<file path="src/rtl/key_event_engine.sv">
// Multi-key debounce engine: synchronises raw buttons, debounces both edges on a shared ms tick,
// and reports held level, long-press and auto-repeat as registered levels and one-cycle pulses.
module key_event_engine #(
    parameter int N_KEYS      = 5,
    parameter int CLK_PER_MS  = 50000,
    parameter int DEBOUNCE_MS = 30,
    parameter int LONG_MS     = 2000,
    parameter int REPEAT_MS   = 200,
    parameter int ACTIVE_LOW  = 1,
    parameter int CNT_W       = 16
) (
    input  logic              clk,
    input  logic              rst,
    input  logic [N_KEYS-1:0] key,
    output logic [N_KEYS-1:0] key_level,
    output logic [N_KEYS-1:0] key_long,
    output logic [N_KEYS-1:0] press_pulse,
    output logic [N_KEYS-1:0] release_pulse,
    output logic [N_KEYS-1:0] long_pulse,
    output logic [N_KEYS-1:0] repeat_pulse,
    output logic              tick_ms
);

    // state   | meaning
    // IDLE    | key released and accepted as released
    // DB_DN   | press seen, waiting DEBOUNCE_MS stable ticks
    // PRESSED | press accepted, timing toward long press
    // LONG    | long press reached, generating repeats
    // DB_UP   | release seen, waiting DEBOUNCE_MS stable ticks
    typedef enum logic [2:0] {IDLE, DB_DN, PRESSED, LONG, DB_UP} state_t;

    localparam int PW = (CLK_PER_MS > 1) ? $clog2(CLK_PER_MS) : 1;
    localparam logic [PW-1:0]     P_LAST    = PW'(CLK_PER_MS - 1);
    localparam logic [CNT_W-1:0]  DB_LAST   = CNT_W'(DEBOUNCE_MS - 1);
    localparam logic [CNT_W-1:0]  LONG_LAST = CNT_W'(LONG_MS - 1);
    localparam logic [CNT_W-1:0]  REP_LAST  = CNT_W'((REPEAT_MS > 0) ? REPEAT_MS - 1 : 0);
    localparam logic [N_KEYS-1:0] RELEASED  = (ACTIVE_LOW != 0) ? {N_KEYS{1'b1}} : {N_KEYS{1'b0}};

    logic [PW-1:0]     pcnt;
    logic              tick;
    logic [N_KEYS-1:0] sync1, sync2, p;

    state_t            state_q [N_KEYS];
    state_t            state_d [N_KEYS];
    logic [CNT_W-1:0]  dcnt_q [N_KEYS];
    logic [CNT_W-1:0]  dcnt_d [N_KEYS];
    logic [CNT_W-1:0]  hcnt_q [N_KEYS];
    logic [CNT_W-1:0]  hcnt_d [N_KEYS];
    logic [CNT_W-1:0]  rcnt_q [N_KEYS];
    logic [CNT_W-1:0]  rcnt_d [N_KEYS];
    logic [N_KEYS-1:0] level_d, long_d, press_d, release_d, lp_d, rp_d;

    assign tick    = (pcnt == P_LAST);
    assign tick_ms = tick;
    assign p       = (ACTIVE_LOW != 0) ? ~sync2 : sync2;

    always_ff @(posedge clk or posedge rst) begin
        if (rst) begin
            pcnt  <= '0;
            sync1 <= RELEASED;
            sync2 <= RELEASED;
        end else begin
            pcnt  <= tick ? '0 : pcnt + 1'b1;
            sync1 <= key;
            sync2 <= sync1;
        end
    end

    always_ff @(posedge clk or posedge rst) begin
        if (rst) begin
            for (int i = 0; i < N_KEYS; i++) begin
                state_q[i] <= IDLE;
                dcnt_q[i]  <= '0;
                hcnt_q[i]  <= '0;
                rcnt_q[i]  <= '0;
            end
            key_level     <= '0;
            key_long      <= '0;
            press_pulse   <= '0;
            release_pulse <= '0;
            long_pulse    <= '0;
            repeat_pulse  <= '0;
        end else begin
            for (int i = 0; i < N_KEYS; i++) begin
                state_q[i] <= state_d[i];
                dcnt_q[i]  <= dcnt_d[i];
                hcnt_q[i]  <= hcnt_d[i];
                rcnt_q[i]  <= rcnt_d[i];
            end
            key_level     <= level_d;
            key_long      <= long_d;
            press_pulse   <= press_d;
            release_pulse <= release_d;
            long_pulse    <= lp_d;
            repeat_pulse  <= rp_d;
        end
    end

    // A change of p always wins over a coincident tick: the state exits and the tick is dropped.
    always_comb begin
        level_d   = key_level;
        long_d    = key_long;
        press_d   = '0;
        release_d = '0;
        lp_d      = '0;
        rp_d      = '0;
        for (int i = 0; i < N_KEYS; i++) begin
            state_d[i] = state_q[i];
            dcnt_d[i]  = dcnt_q[i];
            hcnt_d[i]  = hcnt_q[i];
            rcnt_d[i]  = rcnt_q[i];
            case (state_q[i])
                IDLE: begin
                    if (p[i]) begin
                        state_d[i] = DB_DN;
                        dcnt_d[i]  = '0;
                    end
                end
                DB_DN: begin
                    if (!p[i]) begin
                        state_d[i] = IDLE;
                    end else if (tick) begin
                        if (dcnt_q[i] == DB_LAST) begin
                            state_d[i] = PRESSED;
                            level_d[i] = 1'b1;
                            press_d[i] = 1'b1;
                            hcnt_d[i]  = '0;
                        end else begin
                            dcnt_d[i] = dcnt_q[i] + 1'b1;
                        end
                    end
                end
                PRESSED: begin
                    if (!p[i]) begin
                        state_d[i] = DB_UP;
                        dcnt_d[i]  = '0;
                    end else if (tick) begin
                        if (hcnt_q[i] == LONG_LAST) begin
                            state_d[i] = LONG;
                            long_d[i]  = 1'b1;
                            lp_d[i]    = 1'b1;
                            rcnt_d[i]  = '0;
                        end else begin
                            hcnt_d[i] = hcnt_q[i] + 1'b1;
                        end
                    end
                end
                LONG: begin
                    if (!p[i]) begin
                        state_d[i] = DB_UP;
                        dcnt_d[i]  = '0;
                    end else if (tick && (REPEAT_MS > 0)) begin
                        if (rcnt_q[i] == REP_LAST) begin
                            rp_d[i]   = 1'b1;
                            rcnt_d[i] = '0;
                        end else begin
                            rcnt_d[i] = rcnt_q[i] + 1'b1;
                        end
                    end
                end
                DB_UP: begin
                    // hcnt/rcnt deliberately untouched so a bounce resumes the hold timing.
                    if (p[i]) begin
                        state_d[i] = key_long[i] ? LONG : PRESSED;
                    end else if (tick) begin
                        if (dcnt_q[i] == DB_LAST) begin
                            state_d[i]   = IDLE;
                            level_d[i]   = 1'b0;
                            long_d[i]    = 1'b0;
                            release_d[i] = 1'b1;
                        end else begin
                            dcnt_d[i] = dcnt_q[i] + 1'b1;
                        end
                    end
                end
                default: state_d[i] = IDLE;
            endcase
        end
    end

endmodule

</file>
<file path="config.mk">
export PLATFORM = ihp-sg13g2
export DESIGN_NAME = key_event_engine
export DESIGN_NICKNAME = d
export VERILOG_FILES = /design/src/rtl/key_event_engine.sv
export SDC_FILE = /design/constraint.sdc
export NUM_CORES = 1
export LEC_CHECK = 0
export BUFFER_PORTS_ARGS = -buffer_cell sg13g2_buf_2
export CORE_MARGIN = 22
export CORE_UTILIZATION = 41
export DETAILED_ROUTE_END_ITERATION = 6
export PLACE_DENSITY_LB_ADDON = 0.2
export SLEW_MARGIN = 20
export SYNTH_ARGS = -nofsm -noshare
export SYNTH_HDL_FRONTEND = slang
export SYNTH_SLANG_ARGS = --single-unit
</file>
<file path="constraint.sdc">
create_clock -name clk -period 17.6 [get_ports clk]
set_input_delay 3.52 -clock clk [delete_from_list [all_inputs] [get_ports clk]]
set_output_delay 3.52 -clock clk [all_outputs]
set_load 0.03 [all_outputs]
</file>
==> Yosys cells after proc, flatten, opt, wreduce, memory -nomap -nowiden <==
Index checks and enable logic that the tools add are counted.
{ "word_totals": {"regBits": 311, "output_inout_bits": 31, "inputBits": 7} }
{ "classes": {"addsub": 16, "muxes": 296, "reduce_logical": 65, "bitwise": 1, "eq_ne": 141} }
{ "op_table": {"columns": ["op", "n"], "rows": [
  ["2-to-1 mux 16 bit", 91],
  ["one-hot mux 16 bit (2 select lines)", 10],
  ["one-hot mux 16 bit (4 select lines)", 5],
  ["adder 16 x 1 -> 16 bit (second input constant)", 16],
  ["2-to-1 mux 3 bit", 55],
  ["inequality test 2 bit (second input constant)", 75],
  ["2-to-1 mux 1 bit", 120],
  ["AND reduction 7 bit", 15],
  ["inequality test 3 bit (second input constant)", 30],
  ["== test 16 x 11 -> 1 bit (second input constant)", 5],
  ["== test 16 x 5 -> 1 bit (second input constant)", 5],
  ["== test 16 x 8 -> 1 bit (second input constant)", 5],
  ["one-hot mux 3 bit (5 select lines)", 5],
  ["AND reduction 8 bit", 5],
  ["nonzero test 2 bit", 20],
  ["== test 3 x 2 -> 1 bit (second input constant)", 10],
  ["AND reduction 6 bit", 5],
  ["AND reduction 5 bit", 5],
  ["one-hot mux 1 bit (2 select lines)", 10],
  ["nonzero test 4 bit", 5],
  ["== test 16 bit (second input constant)", 1],
  ["== test 3 x 1 -> 1 bit (second input constant)", 5],
  ["== test 3 bit (second input constant)", 5],
  ["zero test 3 bit", 5],
  ["other kinds (2)", 6]
]} }

==> Logic depth before layout (Yosys ltp) <==
Gate-level depths: netlist of run 1.
{ "depth": {"word_depth": 5, "mapped_depth": 14} }

==> Worst setup path after synthesis of run 1 <==
Ideal clock, no wire load.
{ "synth_path": {"path_kind": "flip-flop to output port", "startpoint": "register pcnt[0]", "endpoint": "output port tick_ms", "setup_slack_ps": 13131, "stages_incl_launch_ff": 9, "t_required_ps": 14080, "path_buffers": 4, "t_arrival_ps": 949, "cell_sequence": "dfrbpq_1 -> buf_2 -> and4_2 -> buf_8 -> and2_1 -> buf_8 -> nand2_2 -> inv_4 -> buf_2"} }
{ "synth_between": {"elab_chain_len": 1} }
{ "synth_lines": {"columns": ["element", "line_no", "source"], "rows": [
  ["start: declaration", "39", "logic [PW-1:0] pcnt;"],
  ["start signal: assignment", "63", "pcnt <= tick ? '0 : pcnt + 1'b1;"],
  ["== test 16 bit", "53", "assign tick = (pcnt == P_LAST);"],
  ["end: declaration", "21", "output logic tick_ms"]
]} }
No other way between the ends.

==> flow_summary_export.csv, run 1 <==
group,metric,value,unit
outcome,status,"complete, no violations",
layout,layoutNonFillerInstCount,2007,
critical_path,ff2ff_setup_slack,15.31,ns
critical_path,slowest_stage,"buf_1",
critical_path,worstSetupPathDepth,9,
sta,drv_fanout,0,
clock_network,clockBufferDepth,3,
global_route,grt_overflow,0,
sta,fin_skew,0.00593,ns
critical_path,critPathTopFamily,"buffers and inverters",
routing,antenna_left,0,
routing,wl_metal3,23.1,mm
placement,place_ws,12.22,ns
clock_network,clkSlewWorstSetupHoldPaths,0.02,ns
clock_network,cts_hold_buf,0,
sta,period_needed,5.03,ns
routing,wl_per_cell,25.5,µm
placement,io_buffer_count,37,
placement,place_inst,1957,
critical_path,crit_top_cell,"buf_1",
global_route,grt_start_max_net_pins,9,
floorplanning,io_pins,38,
routing,drt_iter0_markers,613,
power,peakVddDrop,1.61,mV
floorplanning,start_util,41.2,%
layout,n_fill_cell,4711,
routing,metal4_wirelength,803,µm
sta,tns,0,ns
clock_network,clk_latency,0.27,ns
global_route,grtUsageTotal,6.29,%
layout,syn2layout_area_growth,1.79,%
floorplanning,dieArea,0.106,mm²
critical_path,worstPathArrival,5.11,ns
clock_network,cts_tree,"built",
synthesis,ys_ff_latch,311,
layout,finalNetCount,2014,
sta,maxSlewHeadroom,63.8,%
sta,post-route-period-util,28.6,%
sta,setup-violations-final,0,
clock_network,cts_root_buf,"buf_16",
routing,drc,0,
sta,drv_slew,0,
routing,totalWireLength,51.2,mm
sta,rsz0062_at_grt,"no",
run,drv_cap,0,
sta,setup_ws,12.57,ns
global_route,antenna_found_initial,0,
routing,viasPerCell,6.58,
floorplanning,well_tap_count,0,
layout,final_util,41.9,%
synthesis,seq_area_frac_synth,47.1,%
critical_path,worstPathRequired,17.69,ns
critical_path,rr_worst_depth,9,
critical_path,crit_chain,"buf_2 > inv_1 > buf_1 > buf_1 > buf_1 > buf_1 > buf_1 > buf_1 > buf_1",
floorplanning,core_area,0.0785,mm²
critical_path,critPathCaptureType,"asynchronous set/reset pin",
synthesis,synth_fp_nets,2112,
layout,final_cell_mix,"311 x dfrbpq_1, 261 x nor2_1, 168 x o21ai_1",
placement,hpwl,37.9,mm
placement,gp_congestion,0.477,
critical_path,path_buf_inv,9,
power,cellLeakagePower,3.01,µW
floorplanning,fp.dieH,325,µm
critical_path,critical_path.startpoint_type,"input pin",
clock_network,numCtsBuffers,48,
layout,drive_above_1_share,5.78,%
synthesis,ys_warn_count,1,
layout,antennaDiodeCount,0,
clock_network,ctsResizeCount,0,
worst_hold_path,hold_depth,0,
layout,layout.cells.most_common,"dfrbpq_1",
sta,max_clock_freq,199,MHz
routing,drt_first_pass_iters,5,
synthesis,synth.avg_cell_area,15.4,µm²
synthesis,synthesis.instances,2105,
power,power_density,49.9,mW/mm²
critical_path,path_class,"in2async",
synthesis,synthFlopType,"dfrbpq_1",
floorplanning,rows,74,
clock_network,postCtsSetupRepairBufs,0,
critical_path,cp_max_fo,8,
worst_hold_path,hold_class,"reg2reg",
sta,worstMarginPinSlew,0.908,ns
routing,num_vias,13200,
clock_network,htreeDepth,3,
sta,hold_viol_final,0,
routing,wl_metal2,27.2,mm
global_route,grt_pass1_wl,83.5,mm
floorplanning,dieWidth,325,µm
critical_path,max_stage_delay,0.25,ns
clock_network,clock-sinks,311,
synthesis,syn_area,0.0323,mm²
synthesis,synth_cell_type_count,38,
global_route,grt_pass1_vias,13400,
[kinds of logic after synthesis]
group,count (synthesis),synth area share [%]
and+or+nand+nor,971,27.4
DFF,311,47.1
muxes,9,0.505
buffers and inverters,391,10.3
xor gates and xnor gates,148,6.64
AOI/OAI and AO/OA,275,8.12
[final cells by class]
cell class / instances / area, µm² / area share, %
clock inverter: 1 / 5.44 / 0.0165
inverter: 92 / 510 / 1.55
sequential: 311 / 15200 / 46.3
timing repair buffer: 151 / 1160 / 3.53
multi-input combinational: 1403 / 13800 / 41.9
clock buffer: 49 / 2220 / 6.75
[stage by stage]
| step | area (µm²) | hold slack [ns] | power [µW] |
|---|---|---|---|
| after floorplan | 32300 | 0.184 | 1040 |
| after global placement | 30700 | 0.192 | 1040 |
| after detailed placement | 30700 | 0.188 | 1040 |
| after CTS | 32900 | 0.195 | 1650 |
| final | 32900 | 0.192 | 1640 |
| after global routing | 32900 | 0.197 | 1690 |
[path summary, 6_finish.rpt]
path                               start         end
min in group asynchronous            rst   rcnt_q[9]
worst min register to register  sync1[4]    sync2[4]
worst min-delay path            sync1[4]    sync2[4]
worst max register to register   pcnt[4]  rcnt_q[24]
worst max-delay path                 rst  rcnt_q[76]
max in group clk                 pcnt[7]     tick_ms
[registers in the layout (all words and copies together) (netlist names)]
name,count
release_pulse,5
dcnt_q,80
rcnt_q,80
sync2,5
pcnt,16
key_level,5
hcnt_q,80
key_long,5
state_q,15
press_pulse,5
repeat_pulse,5
sync1,5
long_pulse,5
[cells in the mapped netlist (all sizes together), types with 66 or more instances]
library cell    n  area [µm²]
inv            92         510
nor2          267        1960
o21ai         168        1520
nand2         169        1240
nor4           79         980
buf           299        2810
nand3          98         889
a21oi          68         622
dfrbpq        311       15200
xnor2          80        1160
nand4          66         719
xor2           68         987
nor3           80         755
[worst register-to-register path, stage delays in order, from the launching register on]
cell and delay [ns]:
dfrbpq_1 0.21, nor4_2 0.24, nand4_1 0.39, nor2_2 0.30, nand4_1 0.38, buf_1 0.19
buf_1 0.16, nor3_1 0.14, a21oi_1 0.06, o21ai_1 0.10
[power by group]
part	total, µW	switching (µW)	internal (µW)
Combinational	57.1	40.1	16.9
Sequential	971	5.74	965
Clock	615	208	405
Total	1640	253	1390
[routing by layer]
| layer | track usage, % | up-vias | part of all wire [%] |
|---|---|---|---|
| Metal1 | - | 6991 | - |
| Metal2 | 15.3 | 6037 | 53 |
| Metal3 | 10.3 | 173 | 45 |
| Metal4 | 0.0161 | 0 | 1.6 |
| Metal5 | 0 | - | 0 |
Note: power is estimated with default switching activity, not from simulation.
==> inputs of run 2 (changes only) <==
==> constraint.sdc (replaced) <==
create_clock -name clk -period 5.1 [get_ports clk]
set_input_delay 1.02 -clock clk [delete_from_list [all_inputs] [get_ports clk]]
set_output_delay 1.02 -clock clk [all_outputs]
set_load 0.03 [all_outputs]
==> run 2 against run 1 <==
  * Clock skew about the same
  * Critical endpoint is now tick_ms
  * Critical path type is now reg2out
  * Largest cell class unchanged
  * Highest routed layer unchanged
  * Global-route usage about the same
  * Combinational power rose to 3.4 times the previous value
==> flow_summary_export.csv, run 2 (synthesis gave the netlist of run 1 again) <==
group,metric,value,unit
routing,totalWireLength,51.5,mm
critical_path,max_stage_delay,0.25,ns
power,power_density,172,mW/mm²
clock_network,clockBufferDepth,3,
critical_path,cp_max_fo,8,
power,cellLeakagePower,3.00,µW
sta,setup-violations-final,0,
layout,syn2layout_area_growth,1.82,%
floorplanning,well_tap_count,0,
power,power_frac_comb,3.4,%
sta,fin_skew,0.00619,ns
sta,maxSlewHeadroom,65.6,%
floorplanning,io_pins,38,
critical_path,rr_endpoint,"dcnt_q[54]",
floorplanning,dieArea,0.106,mm²
critical_path,worstPathArrival,1.57,ns
critical_path,worstPathRequired,4.08,ns
layout,top_regs,"dcnt_q (80), hcnt_q (80), rcnt_q (80)",
routing,wl_per_cell,25.7,µm
clock_network,cts_hold_buf,0,
sta,drv_slew,0,
sta,max_clock_freq,386,MHz
clock_network,ctsResizeCount,0,
placement,hpwl,38.1,mm
sta,period_needed,2.59,ns
global_route,grt_pass1_wl,83.6,mm
routing,drc,0,
clock_network,clkSlewWorstSetupHoldPaths,0.02,ns
sta,holdWs,0.191,ns
layout,n_fill_cell,4763,
critical_path,crit_path_end,"tick_ms",
clock_network,numCtsBuffers,48,
global_route,grt_overflow,0,
clock_network,clk_latency,0.27,ns
global_route,antenna_found_initial,0,
layout,final_cell_mix,"311 x dfrbpq_1, 261 x nor2_1, 168 x o21ai_1",
power,peakVddDrop,2.83,mV
routing,antenna_left,0,
critical_path,critPathTopFamily,"simple AND/OR/NAND/NOR gates",
critical_path,rr_worst_depth,9,
routing,viasPerCell,6.56,
sta,rsz0062_at_grt,"no",
global_route,grt_pass1_vias,13300,
layout,antennaDiodeCount,0,
power,p_switching,883,µW
worst_hold_path,hold_class,"reg2reg",
floorplanning,dieWidth,325,µm
placement,place_area,0.0307,mm²
critical_path,slowest_stage,"nor4_2",
routing,num_vias,13200,
floorplanning,rows,74,
placement,gp_congestion,0.479,
floorplanning,fp.dieH,325,µm
layout,final_util,41.9,%
run,drv_cap,0,
layout,drive_above_1_share,5.83,%
critical_path,path_buf_inv,3,
critical_path,ff2ff_setup_slack,2.85,ns
sta,hold_viol_final,0,
critical_path,path_class,"reg2out",
outcome,status,"complete, no violations",
critical_path,crit_chain,"or2_1 > nor4_2 > nand2_2 > inv_4 > buf_1 > buf_2",
sta,drv_fanout,0,
clock_network,postCtsSetupRepairBufs,0,
routing,drt_iter0_markers,575,
clock_network,clock-sinks,311,
sta,post-route-period-util,50.7,%
clock_network,cts_root_buf,"buf_16",
critical_path,reg2reg_from,"pcnt[7]",
critical_path,cp-startpoint,"pcnt[7]",
routing,drt_first_pass_iters,4,
global_route,grtUsageTotal,6.32,%
sta,tns,0,ns
clock_network,cts_tree,"built",
floorplanning,start_util,41.2,%
power,p_int,4790,µW
critical_path,worstSetupPathDepth,6,
layout,finalNetCount,2015,
power,clockPowerShare,37.4,%
floorplanning,core_area,0.0785,mm²
layout,final_area,0.0329,mm²
critical_path,critPathCaptureType,"primary output",
global_route,grt_start_max_net_pins,9,
clock_network,htreeDepth,3,
power,swShare,15.6,%
placement,io_buffer_count,37,
power,pwr-share-seq,59.1,%
critical_path,critical_path.startpoint_type,"register",
sta,worstMarginPinSlew,0.863,ns
layout,layout.cells.most_common,"dfrbpq_1",
## run 2: cell types whose count changed in the layout (fill, tap and decap cells not counted)
cell / before / now
inv_2: 2 / 3
inv_1: 90 / 89
buf_1: 114 / 115
## run 2: per-stage QoR
| step | std cells | total power, µW | setup WS [ns] |
|---|---|---|---|
| CTS | 2008 | 5710 | 2.44 |
| global route | 2008 | 5820 | 2.32 |
| finish | 2008 | 5670 | 2.51 |
| global placement | 1958 | 3570 | 2.54 |
| detailed placement | 1958 | 3580 | 2.48 |
| floorplan | 2105 | 3560 | 1.22 |
## run 2: worst reg2reg max path, stage by stage, from the launching register on
cell      delay [ns]
dfrbpq_1        0.19
or2_1           0.16
nor4_2          0.25
nand2_2         0.19
buf_1           0.26
nor4_1          0.51
buf_1           0.24
buf_1           0.18
o21ai_1         0.08
o21ai_1         0.06
## run 2: worst min path at each step
stage,start,to,slack (ns),depth (start not counted)
final,sync1[0],sync2[0],0.19,0
after global routing,sync1[0],sync2[0],0.19,0
after CTS,sync1[0],sync2[0],0.19,0
after detailed placement,sync1[0],sync2[0],0.18,0
after global placement,sync1[0],sync2[0],0.18,0
after floorplan,sync1[0],sync2[0],0.18,0
## run 2: cell type report
type	count	area (µm²)	share of cell area, %
multi-input combinational	1403	13800	41.9
sequential	311	15200	46.3
inverter	92	512	1.55
clock inverter	1	5.44	0.0165
clock buffer	49	2220	6.75
timing repair buffer	152	1170	3.55
## run 2: per-layer routing
layer / GRT usage, % / wire length (µm)
Metal5: 0 / 0
Metal4: 0.00805 / 772
Metal3: 10.2 / 23000
Metal2: 15.6 / 27800
## run 2: power by group through the flow
stage / clock, µW / combinational, µW / sequential [µW]
floorplan: 0 / 175 / 3380
global placement: 0 / 193 / 3380
detailed placement: 0 / 196 / 3380
CTS: 2150 / 196 / 3350
global route: 2240 / 221 / 3360
finish: 2120 / 195 / 3350
